## src/rtl/led_seq_pkg.sv

```systemverilog
// Shared types and defaults for the WS2812B frame sequencer.
// Holds the FSM state encoding, colour width and per-byte brightness scaling.
package led_seq_pkg;

  localparam int PIX_W            = 24;
  localparam int DEF_NUM_LEDS     = 140;
  localparam int DEF_ADDR_W       = 8;
  localparam int DEF_REFRESH_LOG2 = 16;

  typedef enum logic [2:0] {
    IDLE,
    FETCH,
    CAPTURE,
    WAIT_READY,
    WAIT_ACCEPT
  } seq_state_e;

  // Each colour byte is dimmed independently so the hue is roughly preserved.
  function automatic logic [PIX_W-1:0] scale_pix(input logic [PIX_W-1:0] pix,
                                                 input logic [2:0]       shift);
    logic [7:0] r, g, b;
    r = pix[23:16] >> shift;
    g = pix[15:8]  >> shift;
    b = pix[7:0]   >> shift;
    return {r, g, b};
  endfunction

endpackage

```

## src/rtl/led_frame_sequencer_if.sv

```systemverilog
// Valid/ready/latch handshake between the frame sequencer and the ws2812b serializer.
// The master modport is the sequencer side; the slave modport is the serializer side.
interface led_frame_sequencer_if import led_seq_pkg::*; ();

  logic [PIX_W-1:0] led_data;
  logic             led_valid;
  logic             led_latch;
  logic             led_ready;

  modport master (output led_data, output led_valid, output led_latch, input led_ready);
  modport slave  (input led_data, input led_valid, input led_latch, output led_ready);

endinterface

```

## src/rtl/refresh_timer.sv

```systemverilog
// Free-running refresh timer: tick is registered high for one cycle each time
// the REFRESH_LOG2-bit counter is all ones.
module refresh_timer import led_seq_pkg::*; #(
  parameter int REFRESH_LOG2 = DEF_REFRESH_LOG2
) (
  input  logic clk20,
  input  logic reset,
  output logic tick
);

  logic [REFRESH_LOG2-1:0] cnt;

  always_ff @(posedge clk20) begin
    if (reset) begin
      cnt  <= '0;
      tick <= 1'b0;
    end else begin
      cnt  <= cnt + 1'b1;
      tick <= &cnt;
    end
  end

endmodule

```

## src/rtl/led_frame_sequencer.sv

```systemverilog
// Frame-level controller: walks pixels 0..NUM_LEDS-1 into the ws2812b serializer.
// Optional global brightness is built in when LED_SEQ_BRIGHTNESS_EN is defined.
module led_frame_sequencer import led_seq_pkg::*; #(
  parameter int NUM_LEDS     = DEF_NUM_LEDS,
  parameter int ADDR_W       = DEF_ADDR_W,
  parameter int REFRESH_LOG2 = DEF_REFRESH_LOG2
) (
  input  logic                   clk20,
  input  logic                   reset,
  input  logic                   enable,
  input  logic                   force_refresh,
  output logic                   pix_rd,
  output logic [ADDR_W-1:0]      pix_addr,
  input  logic [PIX_W-1:0]       pix_data,
`ifdef LED_SEQ_BRIGHTNESS_EN
  input  logic [2:0]             brightness,
`endif
  led_frame_sequencer_if.master  led,
  output logic                   busy,
  output logic                   frame_done,
  output logic                   frame_skip
);

  localparam logic [ADDR_W-1:0] LAST_IDX = ADDR_W'(NUM_LEDS - 1);

  seq_state_e        state;
  logic [ADDR_W-1:0] idx;
  logic              tick;
  logic              req;
  logic              start;

  refresh_timer #(.REFRESH_LOG2(REFRESH_LOG2)) u_timer (
    .clk20 (clk20),
    .reset (reset),
    .tick  (tick)
  );

  // Requests are never queued: one arriving mid-frame only raises frame_skip.
  assign req   = tick | force_refresh;
  assign start = req & enable;
  assign busy  = (state != IDLE);

`ifdef LED_SEQ_BRIGHTNESS_EN
  logic [2:0] bright_q;

  always_ff @(posedge clk20) begin
    if (reset)                     bright_q <= '0;
    else if (state == IDLE && start) bright_q <= brightness;
  end

  function automatic logic [PIX_W-1:0] pix_out(input logic [PIX_W-1:0] pix);
    return scale_pix(pix, bright_q);
  endfunction
`else
  function automatic logic [PIX_W-1:0] pix_out(input logic [PIX_W-1:0] pix);
    return pix;
  endfunction
`endif

  always_ff @(posedge clk20) begin
    // NOTE: the colour register is cleared on reset too, so the serializer
    // never sees stale data from an aborted frame.
    if (reset) begin
      state         <= IDLE;
      idx           <= '0;
      pix_rd        <= 1'b0;
      pix_addr      <= '0;
      led.led_data  <= '0;
      led.led_valid <= 1'b0;
      led.led_latch <= 1'b0;
      frame_done    <= 1'b0;
      frame_skip    <= 1'b0;
    end else begin
      // NOTE: strobes default low here with non-blocking assignments; a later
      // assignment in the case below wins, giving clean one-cycle pulses.
      pix_rd     <= 1'b0;
      frame_done <= 1'b0;
      frame_skip <= busy & req;

      case (state)
        IDLE: begin
          idx <= '0;
          if (start) begin
            pix_rd   <= 1'b1;
            pix_addr <= '0;
            state    <= FETCH;
          end
        end

        FETCH: state <= CAPTURE;

        CAPTURE: begin
          led.led_data  <= pix_out(pix_data);
          led.led_latch <= (idx == LAST_IDX);
          state         <= WAIT_READY;
        end

        WAIT_READY: begin
          if (led.led_ready) begin
            led.led_valid <= 1'b1;
            state         <= WAIT_ACCEPT;
          end
        end

        WAIT_ACCEPT: begin
          if (!led.led_ready) begin
            led.led_valid <= 1'b0;
            if (idx == LAST_IDX) begin
              idx        <= '0;
              frame_done <= 1'b1;
              state      <= IDLE;
            end else begin
              idx      <= idx + 1'b1;
              pix_addr <= idx + 1'b1;
              pix_rd   <= 1'b1;
              state    <= FETCH;
            end
          end
        end

        default: state <= IDLE;
      endcase
    end
  end

endmodule

```

## src/flat_wrapper.sv

```systemverilog
// flat-port wrapper written by rule: the top's interface ports become plain ports
module led_frame_sequencer_flat import led_seq_pkg::*;
#(
  parameter int NUM_LEDS     = DEF_NUM_LEDS,
  parameter int ADDR_W       = DEF_ADDR_W,
  parameter int REFRESH_LOG2 = DEF_REFRESH_LOG2
)
  (clk20, reset, enable, force_refresh, pix_rd, pix_addr, pix_data, busy, frame_done, frame_skip, led_led_data, led_led_valid, led_led_latch, led_led_ready);
  led_frame_sequencer_if led_i ();
  input  logic clk20;
  input  logic reset;
  input  logic enable;
  input  logic force_refresh;
  output logic pix_rd;
  output logic [ADDR_W-1:0] pix_addr;
  input  logic [PIX_W-1:0] pix_data;
  output logic busy;
  output logic frame_done;
  output logic frame_skip;
  output wire logic [$bits(led_i.led_data)-1:0] led_led_data;
  output wire logic [$bits(led_i.led_valid)-1:0] led_led_valid;
  output wire logic [$bits(led_i.led_latch)-1:0] led_led_latch;
  input wire logic [$bits(led_i.led_ready)-1:0] led_led_ready;
  assign led_led_data = led_i.led_data;
  assign led_led_valid = led_i.led_valid;
  assign led_led_latch = led_i.led_latch;
  assign led_i.led_ready = led_led_ready;
  led_frame_sequencer #(.NUM_LEDS(NUM_LEDS), .ADDR_W(ADDR_W), .REFRESH_LOG2(REFRESH_LOG2)) u_core (.clk20(clk20), .reset(reset), .enable(enable), .force_refresh(force_refresh), .pix_rd(pix_rd), .pix_addr(pix_addr), .pix_data(pix_data), .led(led_i), .busy(busy), .frame_done(frame_done), .frame_skip(frame_skip));
endmodule
```

## config.mk

```make
export PLATFORM = asap7
export DESIGN_NAME = led_frame_sequencer_flat
export DESIGN_NICKNAME = d
export VERILOG_FILES = /design/src/rtl/led_seq_pkg.sv /design/src/rtl/led_frame_sequencer_if.sv /design/src/rtl/refresh_timer.sv /design/src/rtl/led_frame_sequencer.sv /design/src/flat_wrapper.sv
export SDC_FILE = /design/constraint.sdc
export NUM_CORES = 1
export LEC_CHECK = 0
export BUFFER_PORTS_ARGS = -buffer_cell BUFx2_ASAP7_75t_R
export CAP_MARGIN = 5
export CORE_MARGIN = 1
export CORE_UTILIZATION = 52
export CORNER = WC
export CTS_BUF_LIST = BUFx4_ASAP7_75t_R BUFx8_ASAP7_75t_R
export CTS_CLUSTER_DIAMETER = 40
export DETAILED_ROUTE_END_ITERATION = 10
export PLACE_DENSITY = 0.8
export SYNTH_ARGS = -nofsm -noshare
export SYNTH_HDL_FRONTEND = slang
export SYNTH_SLANG_ARGS = --single-unit
```

## constraint.sdc

```tcl
# times in ps, capacitances in fF
create_clock -name clk20 -period 420 [get_ports clk20]
set_input_delay 84 -clock clk20 [delete_from_list [all_inputs] [get_ports clk20]]
set_output_delay 84 -clock clk20 [all_outputs]
set_load 10 [all_outputs]
```

After elaboration in Yosys (flattened, before gate mapping). Index checks and enable logic that the tools add are counted.

Flip-flop bits (word level): 65. Input port bits: 29. Output and inout bits: 38. Logic and storage cells: 56.

Add/subtract/negate cells: 2. Equality and inequality tests: 9. Multiplexer cells: 20. Bitwise logic cells: 4. Reduce and logical (&&, ||, !) cells: 10.

Operator list (count): $mux 8 (5); $pmux 8 s2 (2); $add 16x1->16 const B (1); $reduce_and 16->1 (1); $pmux 3 s5 (1); $mux 3 (3); $add 8x1->8 const B (1); $eq 8x8->1 const B (1); $mux 1 (7); $eq 3x2->1 const B (2); $ne 2x2->1 const B (3); $reduce_and 3->1 (2); $pmux 1 s2 (2); $reduce_and 4->1 (1); $reduce_bool 2->1 (2); $eq 3x1->1 const B (1); $eq 3x3->1 const B (1); $logic_not 3->1 (1); $reduce_bool 3->1 (1); $reduce_or 3->1 (1); $and 1x1->1 (2); $ne 2x1->1 const B (1); $reduce_and 2->1 (1); $not 1->1 (1); $or 1x1->1 (1).

Depth between registers and ports, before layout. Gate-level depths: netlist of the first run.

Word-level depth: 4. Mapped depth: 7. Mapped depth without buffers: 5.

Modules after synthesis. From an unflattened synthesis of the first run, not the netlist that was laid out.

Cell total of the unflattened synthesis: 345. Area, all modules: 43.813 um^2.

Modules (own cells, without submodules): led_frame_sequencer (instances 1, cells an instance 279, area each 33.738 um^2, sequential area each 13.997 um^2); refresh_timer (instances 1, cells an instance 66, area each 10.075 um^2, sequential area each 4.957 um^2).

Worst setup path after synthesis of the first run. OpenSTA, ideal clock, no wires.

Kind: flip-flop to flip-flop. Start point: register u_core.u_timer.cnt[0]. End point: register u_core.u_timer.cnt[15]. Library setup time: 27.6 ps. Arrival: 413.9 ps. Slack: -21.5 ps. Cell stages (with the launch flop): 6. Buffers on the path: 0. Period minus slack after synthesis: 441.5 ps. Cell sequence: DFFHQNx1 > OR5x2 > OR4x2 > OR3x1 > XOR2x2 > AND2x4.

Longest elaborated chain between the ends: 1.

Ends and longest elaborated chain: start, declared (RTL line refresh_timer.sv:11) `logic [REFRESH_LOG2-1:0] cnt;`; start signal, assigned (RTL line refresh_timer.sv:18) `cnt <= cnt + 1'b1;`; $add 16x1->16 (RTL line refresh_timer.sv:18).

Every way passes these cells. A chain may end at the register's enable or synchronous reset.

Worst setup path after layout of the first run.
Start point: register u_core.u_timer.cnt[1]. End point: register u_core.u_timer.cnt[15].

Same word-level chain as after synthesis.

==> results of run 1 <==
## layout by cell type, fill, tap and decap left out, types with 2 or more instances in the layout
cell type / synthesis / layout
OA211x2: 30 / 30
OR3x1: 14 / 14
BUFx4: 0 / 9
XOR2x2: 6 / 6
AND2x2: 11 / 11
INVx1: 47 / 46
DFFHQNx1: 65 / 65
AOI21x1: 2 / 2
OA21x2: 8 / 8
OR2x4: 2 / 2
BUFx3: 1 / 2
OR4x1: 3 / 3
OR2x2: 5 / 5
AOI211x1: 2 / 2
INVx2: 1 / 3
INVx5: 0 / 2
BUFx2: 45 / 89
NOR2x1: 11 / 11
OAI21x1: 6 / 6
OAI22x1: 2 / 2
AO21x1: 9 / 9
NAND2x1: 41 / 40
AND3x1: 19 / 19
INVx4: 0 / 2
AND4x1: 6 / 6
## how the worst max path moves through the flow
stage,slack (ps),cells after the start,endpoint
2_1_floorplan,-18,5,u_core.u_timer.cnt[15]
3_3_place_gp,13,6,u_core.u_timer.cnt[12]
3_5_place_dp,3,6,u_core.u_timer.cnt[12]
4_1_cts,4,6,u_core.u_timer.cnt[12]
5_1_grt,1,5,u_core.u_timer.cnt[15]
6_report,12,5,u_core.u_timer.cnt[15]
## report_power, final
part           total [mW]  leakage (nW)  internal (mW)  switching [mW]
sequential          0.166           169          0.160         0.00605
clock              0.0971          26.3         0.0420          0.0551
combinational      0.0925           474         0.0331          0.0590
## area by class of cell
class	count	area share [%]
clock buffers	10	2.17
clock inverters	6	1.01
inverters	48	4.23
multi-input cells	184	37.1
flip-flops and latches	65	37.7
well taps	66	3.82
repair buffers	94	14.0
## logic make-up (layout without fill, tap and decap cells)
kind of cell / after synthesis / after routing / synth area share, %
AOI/OAI and AO/OA: 60 / 60 / 15.9
xor gates and xnor gates: 7 / 7 / 2.61
and+or+nand+nor: 117 / 117 / 24.8
DFF: 65 / 65 / 44.0
buffers and inverters: 94 / 158 / 12.7
## metrics by stage
step / setup slack [ps] / instances / util, %
after detailed placement: 3.18 / 454 / 60.3
after floorplan: -17.9 / 343 / -
after global placement: 13.4 / 454 / 60.3
after global routing: 1.49 / 473 / 62.6
final: 12.4 / 473 / 62.6
after CTS: 3.51 / 471 / 62.4
## flip-flops by register name (all words and copies together), names as in the netlist
name	flops
u_core.pix_rd	1
u_core.led.led_data	24
u_core.u_timer.tick	1
u_core.u_timer.cnt	16
u_core.state	3
u_core.led.led_valid	1
u_core.pix_addr	8
u_core.frame_skip	1
u_core.led.led_latch	1
u_core.idx	8
u_core.frame_done	1
## repair_timing
| item | 4_1_cts | 5_1_grt |
|---|---|---|
| setup buffers | 1 | 2 |
| pin swaps | 0 | 1 |
| setup endpoints to repair | 1 | 2 |
| hold buffers | 0 | 0 |
| cloned | 0 | 0 |
| resized for setup | 1 | 2 |
## metal layers
layer | share of wire (%) | vias to the layer above | global-route usage, %
M5 | 3.8 | 0 | 3.00
M2 | 42 | 1519 | 18.1
M3 | 44 | 176 | 14.0
M7 | 0 | - | 0
M6 | 0 | 0 | 0
M1 | - | 1213 | -
M4 | 10 | 44 | 2.96
==> results.py, run 1 <==
metrics = {
    "place": {
        "gp_congestion": 0.525,
        "portBuffers": 66,
        "dpl.hpwl_um": 541,
        "placed_area_um2": 48.4,
    },
    "sta": {
        "relSlewSlack_pct": 61.0,
        "fin_setup_tns_ps": 0,
        "tightest_slew_ps": 125,
        "finalCritPeriodShare_pct": 97.1,
        "fmax_ghz": 2.45,
        "grt_setup_unrepaired": "no",
        "hold_violations": 0,
        "period_needed_ps": 408,
        "finalMaxSlewViolations": 0,
        "setup_viol": 0,
        "holdWs_ps": 27.2,
        "finClkSkew_ps": 6.44,
    },
    "logic_synthesis": {
        "synth_top_area_cell": "DFFHQNx1",
        "synthCells": 343,
        "netlist_top_cells_count": "65 x DFFHQNx1, 47 x INVx1, 45 x BUFx2, 41 x NAND2x1, 30 x OA211x2",
        "async_flop_share_pct": 0,
        "synth_top_area_share_pct": 44.0,
        "avgSynthCellArea_um2": 0.125,
        "synth.net_count": 372,
        "ys.flop_type": "DFFHQNx1",
        "synth_warnings": 1,
        "synth_area_um2": 43.0,
        "synth_cell_types": 29,
        "yosysMostFrequentCell": "DFFHQNx1",
        "ys_seq_elements": 65,
        "ys_top_cells_by_area": "DFFHQNx1 44%, NAND2x1 8.3%, OA211x2 8.1%",
        "yosysSeqAreaShare_pct": 44.0,
    },
    "critical_path": {
        "path_cells": "OR5x2 -> OR4x2 -> OR3x1 -> XOR2x2 -> AND2x4",
        "timing.critical_path.buf_inv": 0,
        "worstSetupEndpointType": "register",
        "r2r_end": "u_core.u_timer.cnt[15]",
        "cp_slowest_cell": "OR5x2",
        "required_ps": 493,
        "crit_path_max_incr_delay_ps": 91,
        "r2r_cells": 5,
        "critPathKind": "register to register",
        "crit_arrival_ps": 480,
        "crit_start": "u_core.u_timer.cnt[1]",
        "start_kind": "register",
        "ff2ff_setup_slack_ps": 12,
        "regToRegStartpoint": "u_core.u_timer.cnt[1]",
        "critPathTopFamily": "simple AND/OR/NAND/NOR gates",
        "cp_max_fo": 3,
    },
    "global_route": {
        "overflow": 0,
        "grt_pass1_vias": 2800,
        "grt_max_degree": 51,
        "grt_pass1_wl_um": 1240,
        "grt_usage_pct": 7.73,
    },
    "clocking": {
        "cts_tree": "built",
        "clock-sinks": 65,
        "clockBufferDepth": 2,
        "cts_made_buffers": 9,
        "cts_max_level": 3,
        "clk_pin_slew_ps": 34,
        "clock_latency_ps": 91,
        "root_buffer": "BUFx4",
    },
    "flow_run": {
        "drv_cap": 0,
    },
    "layout": {
        "fin_area_um2": 50.3,
        "seq_area_um2": 19.0,
        "fin_nets": 431,
        "drive_gt1_share_pct": 44.2,
        "fillCellCount": 410,
        "syn2layout_area_growth_pct": 16.9,
        "multi_input_area_um2": 18.7,
        "n_antenna_cell": 0,
    },
    "route": {
        "drt_iter0_markers": 73,
        "dr.pass1.iters": 4,
        "vias_per_cell": 6.24,
        "route.m3.wl_um": 324,
        "m2Wirelength_um": 312,
        "drc_errors": 0,
        "post_drt_wl_per_cell_um": 1.57,
        "m4_length_um": 76,
        "vias": 2952,
        "ant_nets": 0,
        "wirelength_um": 742,
    },
    "floorplan": {
        "die_y_um": 11.1,
        "start_util_pct": 53.6,
        "die-area_um2": 123,
        "core_um2": 80.4,
        "io_pins": 67,
        "die_w_um": 11.1,
        "rows": 33,
    },
    "min_path": {
        "whs_path_depth": 2,
        "worstHoldStart": "led_led_ready",
        "min_path_type": "input port to register",
        "hold_end": "u_core.state[2]",
    },
    "status": {
        "status": "completed",
    },
    "power": {
        "p_total_uw": 355,
        "p_leak_nw": 669,
        "irDropWorstVdd_mv": 2.50,
        "powerDensity_nw_per_um2": 7060,
    },
}
No activity file was read; power rests on OpenSTA's default activity.
==> run 2: changes to the inputs <==
--- a/config.mk
+++ b/config.mk
@@ -7,13 +7,16 @@
 export LEC_CHECK = 0
 export BUFFER_PORTS_ARGS = -buffer_cell BUFx2_ASAP7_75t_R
 export CAP_MARGIN = 5
+export CELL_PAD_IN_SITES_DETAIL_PLACEMENT = 1
+export CELL_PAD_IN_SITES_GLOBAL_PLACEMENT = 1
 export CORE_MARGIN = 1
-export CORE_UTILIZATION = 52
+export CORE_UTILIZATION = 40
 export CORNER = WC
 export CTS_BUF_LIST = BUFx4_ASAP7_75t_R BUFx8_ASAP7_75t_R
 export CTS_CLUSTER_DIAMETER = 40
 export DETAILED_ROUTE_END_ITERATION = 10
-export PLACE_DENSITY = 0.8
+export PLACE_DENSITY_LB_ADDON = 0.1
+export SLEW_MARGIN = 20
 export SYNTH_ARGS = -nofsm -noshare
 export SYNTH_HDL_FRONTEND = slang
 export SYNTH_SLANG_ARGS = --single-unit
==> run 2 against run 1 <==
Die area is 24% higher. Flip-flop and latch count stayed put. Sequential share of layout area is 0.51 points lower. Clock-buffer cell count is 4 higher. Critical endpoint unchanged. Clock power is 8% higher. Core utilization is 14 points lower. Via count is 0.98% lower. Combinational power is 0.4% higher. Total power is 2.3% higher. First-iteration DRC count is 44% lower.
==> results.py, run 2 (same netlist as run 1, synthesis figures left out) <==
metrics = {
    "global_route": {
        "grt_pass1_vias": 2905,
        "overflow": 0,
        "grt_pass1_wl_um": 1300,
        "grt_max_degree": 51,
        "grt_usage_pct": 6.62,
    },
    "sta": {
        "period_needed_ps": 409,
        "fmax_ghz": 2.45,
        "grt_setup_unrepaired": "no",
        "final.setup.worst_slack_ps": 11.5,
        "hold_violations": 0,
        "relSlewSlack_pct": 54.0,
        "finalCritPeriodShare_pct": 97.3,
        "tightest_slew_ps": 147,
        "finClkSkew_ps": 5.78,
        "setup_viol": 0,
        "finalMaxSlewViolations": 0,
    },
    "route": {
        "wirelength_um": 797,
        "post_drt_wl_per_cell_um": 1.64,
        "m2Wirelength_um": 358,
        "drc_errors": 0,
        "route.m3.wl_um": 336,
        "vias": 2923,
        "drt_iter0_markers": 41,
        "dr.pass1.iters": 2,
        "m4_length_um": 62,
        "ant_nets": 0,
        "vias_per_cell": 6.00,
    },
    "critical_path": {
        "regToRegStartpoint": "u_core.u_timer.cnt[1]",
        "required_ps": 490,
        "ff2ff_setup_slack_ps": 11,
        "worstSetupEndpointType": "register",
        "r2r_end": "u_core.u_timer.cnt[15]",
        "r2r_cells": 5,
        "cp_max_fo": 3,
        "critPathKind": "register to register",
        "start_kind": "register",
        "crit_arrival_ps": 478,
    },
    "clocking": {
        "cts_max_level": 3,
        "clock_latency_ps": 89,
        "clk_pin_slew_ps": 32,
        "ctsHoldBuffers": 0,
        "clockBufferDepth": 2,
        "cts_tree": "built",
        "clock-sinks": 65,
        "cts_made_buffers": 9,
        "root_buffer": "BUFx4",
    },
    "layout": {
        "finalNonFillerCells": 487,
        "layout_commonest_cell": "BUFx2",
        "largestRegisters": "u_core.led.led_data (24), u_core.u_timer.cnt (16)",
        "largest_register_ff_count": 24,
        "regMostFlops": "u_core.led.led_data",
        "syn2layout_area_growth_pct": 18.5,
        "drive_gt1_share_pct": 44.8,
        "n_antenna_cell": 0,
        "layout_common_cells": "94 x BUFx2, 65 x DFFHQNx1, 46 x INVx1, 40 x NAND2x1, 30 x OA211x2",
        "post-route-util_pct": 48.2,
        "fin_nets": 435,
        "fin_area_um2": 51.0,
    },
    "power": {
        "power_frac_clock_pct": 28.8,
        "swShare_pct": 31.2,
        "p_seq_share_pct": 45.7,
        "p_leak_nw": 675,
        "irDropWorstVdd_mv": 2.74,
        "pwr-share-comb_pct": 25.5,
        "p_total_uw": 364,
        "p_int_uw": 250,
        "powerDensity_nw_per_um2": 7130,
        "p_switching_uw": 113,
    },
    "place": {
        "portBuffers": 66,
        "place_ws_ps": 2.49,
        "dpl.hpwl_um": 581,
        "place_inst": 465,
        "placed_area_um2": 48.8,
        "gp_congestion": 0.548,
    },
    "floorplan": {
        "core_um2": 106,
        "start_util_pct": 40.7,
        "die_y_um": 12.4,
        "die-area_um2": 153,
        "rows": 38,
        "die_w_um": 12.4,
        "io_pins": 67,
    },
    "min_path": {
        "hold_end": "u_core.state[2]",
        "whs_path_depth": 2,
        "worstHoldStart": "led_led_ready",
        "min_path_type": "input port to register",
    },
    "flow_run": {
        "drv_cap": 0,
    },
    "status": {
        "status": "completed",
    },
}
==> run 2: layer usage <==
metal	share of wire [%]	up-vias	GRT usage, %
M5	4.9	0	2.94
M1	-	1221	-
M6	0	0	0
M2	45	1558	15.5
M4	7.8	43	3.05
M3	42	101	11.3
M7	0	-	0
==> run 2: area by class of cell <==
type / count / area, µm²
inverters: 48 / 2.13
fillers: 749 / 54.8
clock inverters: 2 / 0.131
flip-flops and latches: 65 / 19.0
well taps: 76 / 2.22
repair buffers: 98 / 7.26
clock buffers: 14 / 1.65
multi-input cells: 184 / 18.7
==> run 2: critical path, stage by stage (launching register included) <==
cell and delay, ps:
DFFHQNx1 84, OR5x2 92, OR4x2 74, OR3x1 58
XOR2x2 56, AND2x4 26
==> run 2: worst max path at each step <==
stage,slack [ps],end,cells past startpoint,startpoint
5_1_grt,2,u_core.u_timer.cnt[15],5,u_core.u_timer.cnt[2]
2_1_floorplan,-18,u_core.u_timer.cnt[15],5,u_core.u_timer.cnt[1]
6_report,11,u_core.u_timer.cnt[15],5,u_core.u_timer.cnt[1]
3_3_place_gp,11,u_core.u_timer.cnt[12],6,u_core.u_timer.cnt[1]
3_5_place_dp,2,u_core.u_timer.cnt[12],6,u_core.u_timer.cnt[2]
4_1_cts,0.7,u_core.u_timer.cnt[12],6,u_core.u_timer.cnt[2]
==> run 2: per-stage QoR <==
stage / hold slack [ps] / TNS [ps]
finish: 31.1 / 0
global route: 24.1 / 0
CTS: 27.4 / 0
detailed placement: 95.9 / 0
global placement: 97.0 / 0
floorplan: 86.9 / -18.0
==> run 2: repair_timing <==
item / CTS / global route
pin swaps: 0 / 1
setup buffers: 2 / 4
hold endpoints to repair: 0 / 0
gates resized for setup: 1 / 1
endpoints found under the setup margin: 1 / 2
==> run 2: power by group through the flow <==
stage               Clock (mW)  Sequential (mW)  Combinational, mW
finish                   0.105            0.166             0.0929
global route             0.112            0.167             0.0971
CTS                      0.107            0.166             0.0935
detailed placement           0            0.172             0.0914
global placement             0            0.172             0.0910
floorplan                    0            0.172             0.0801
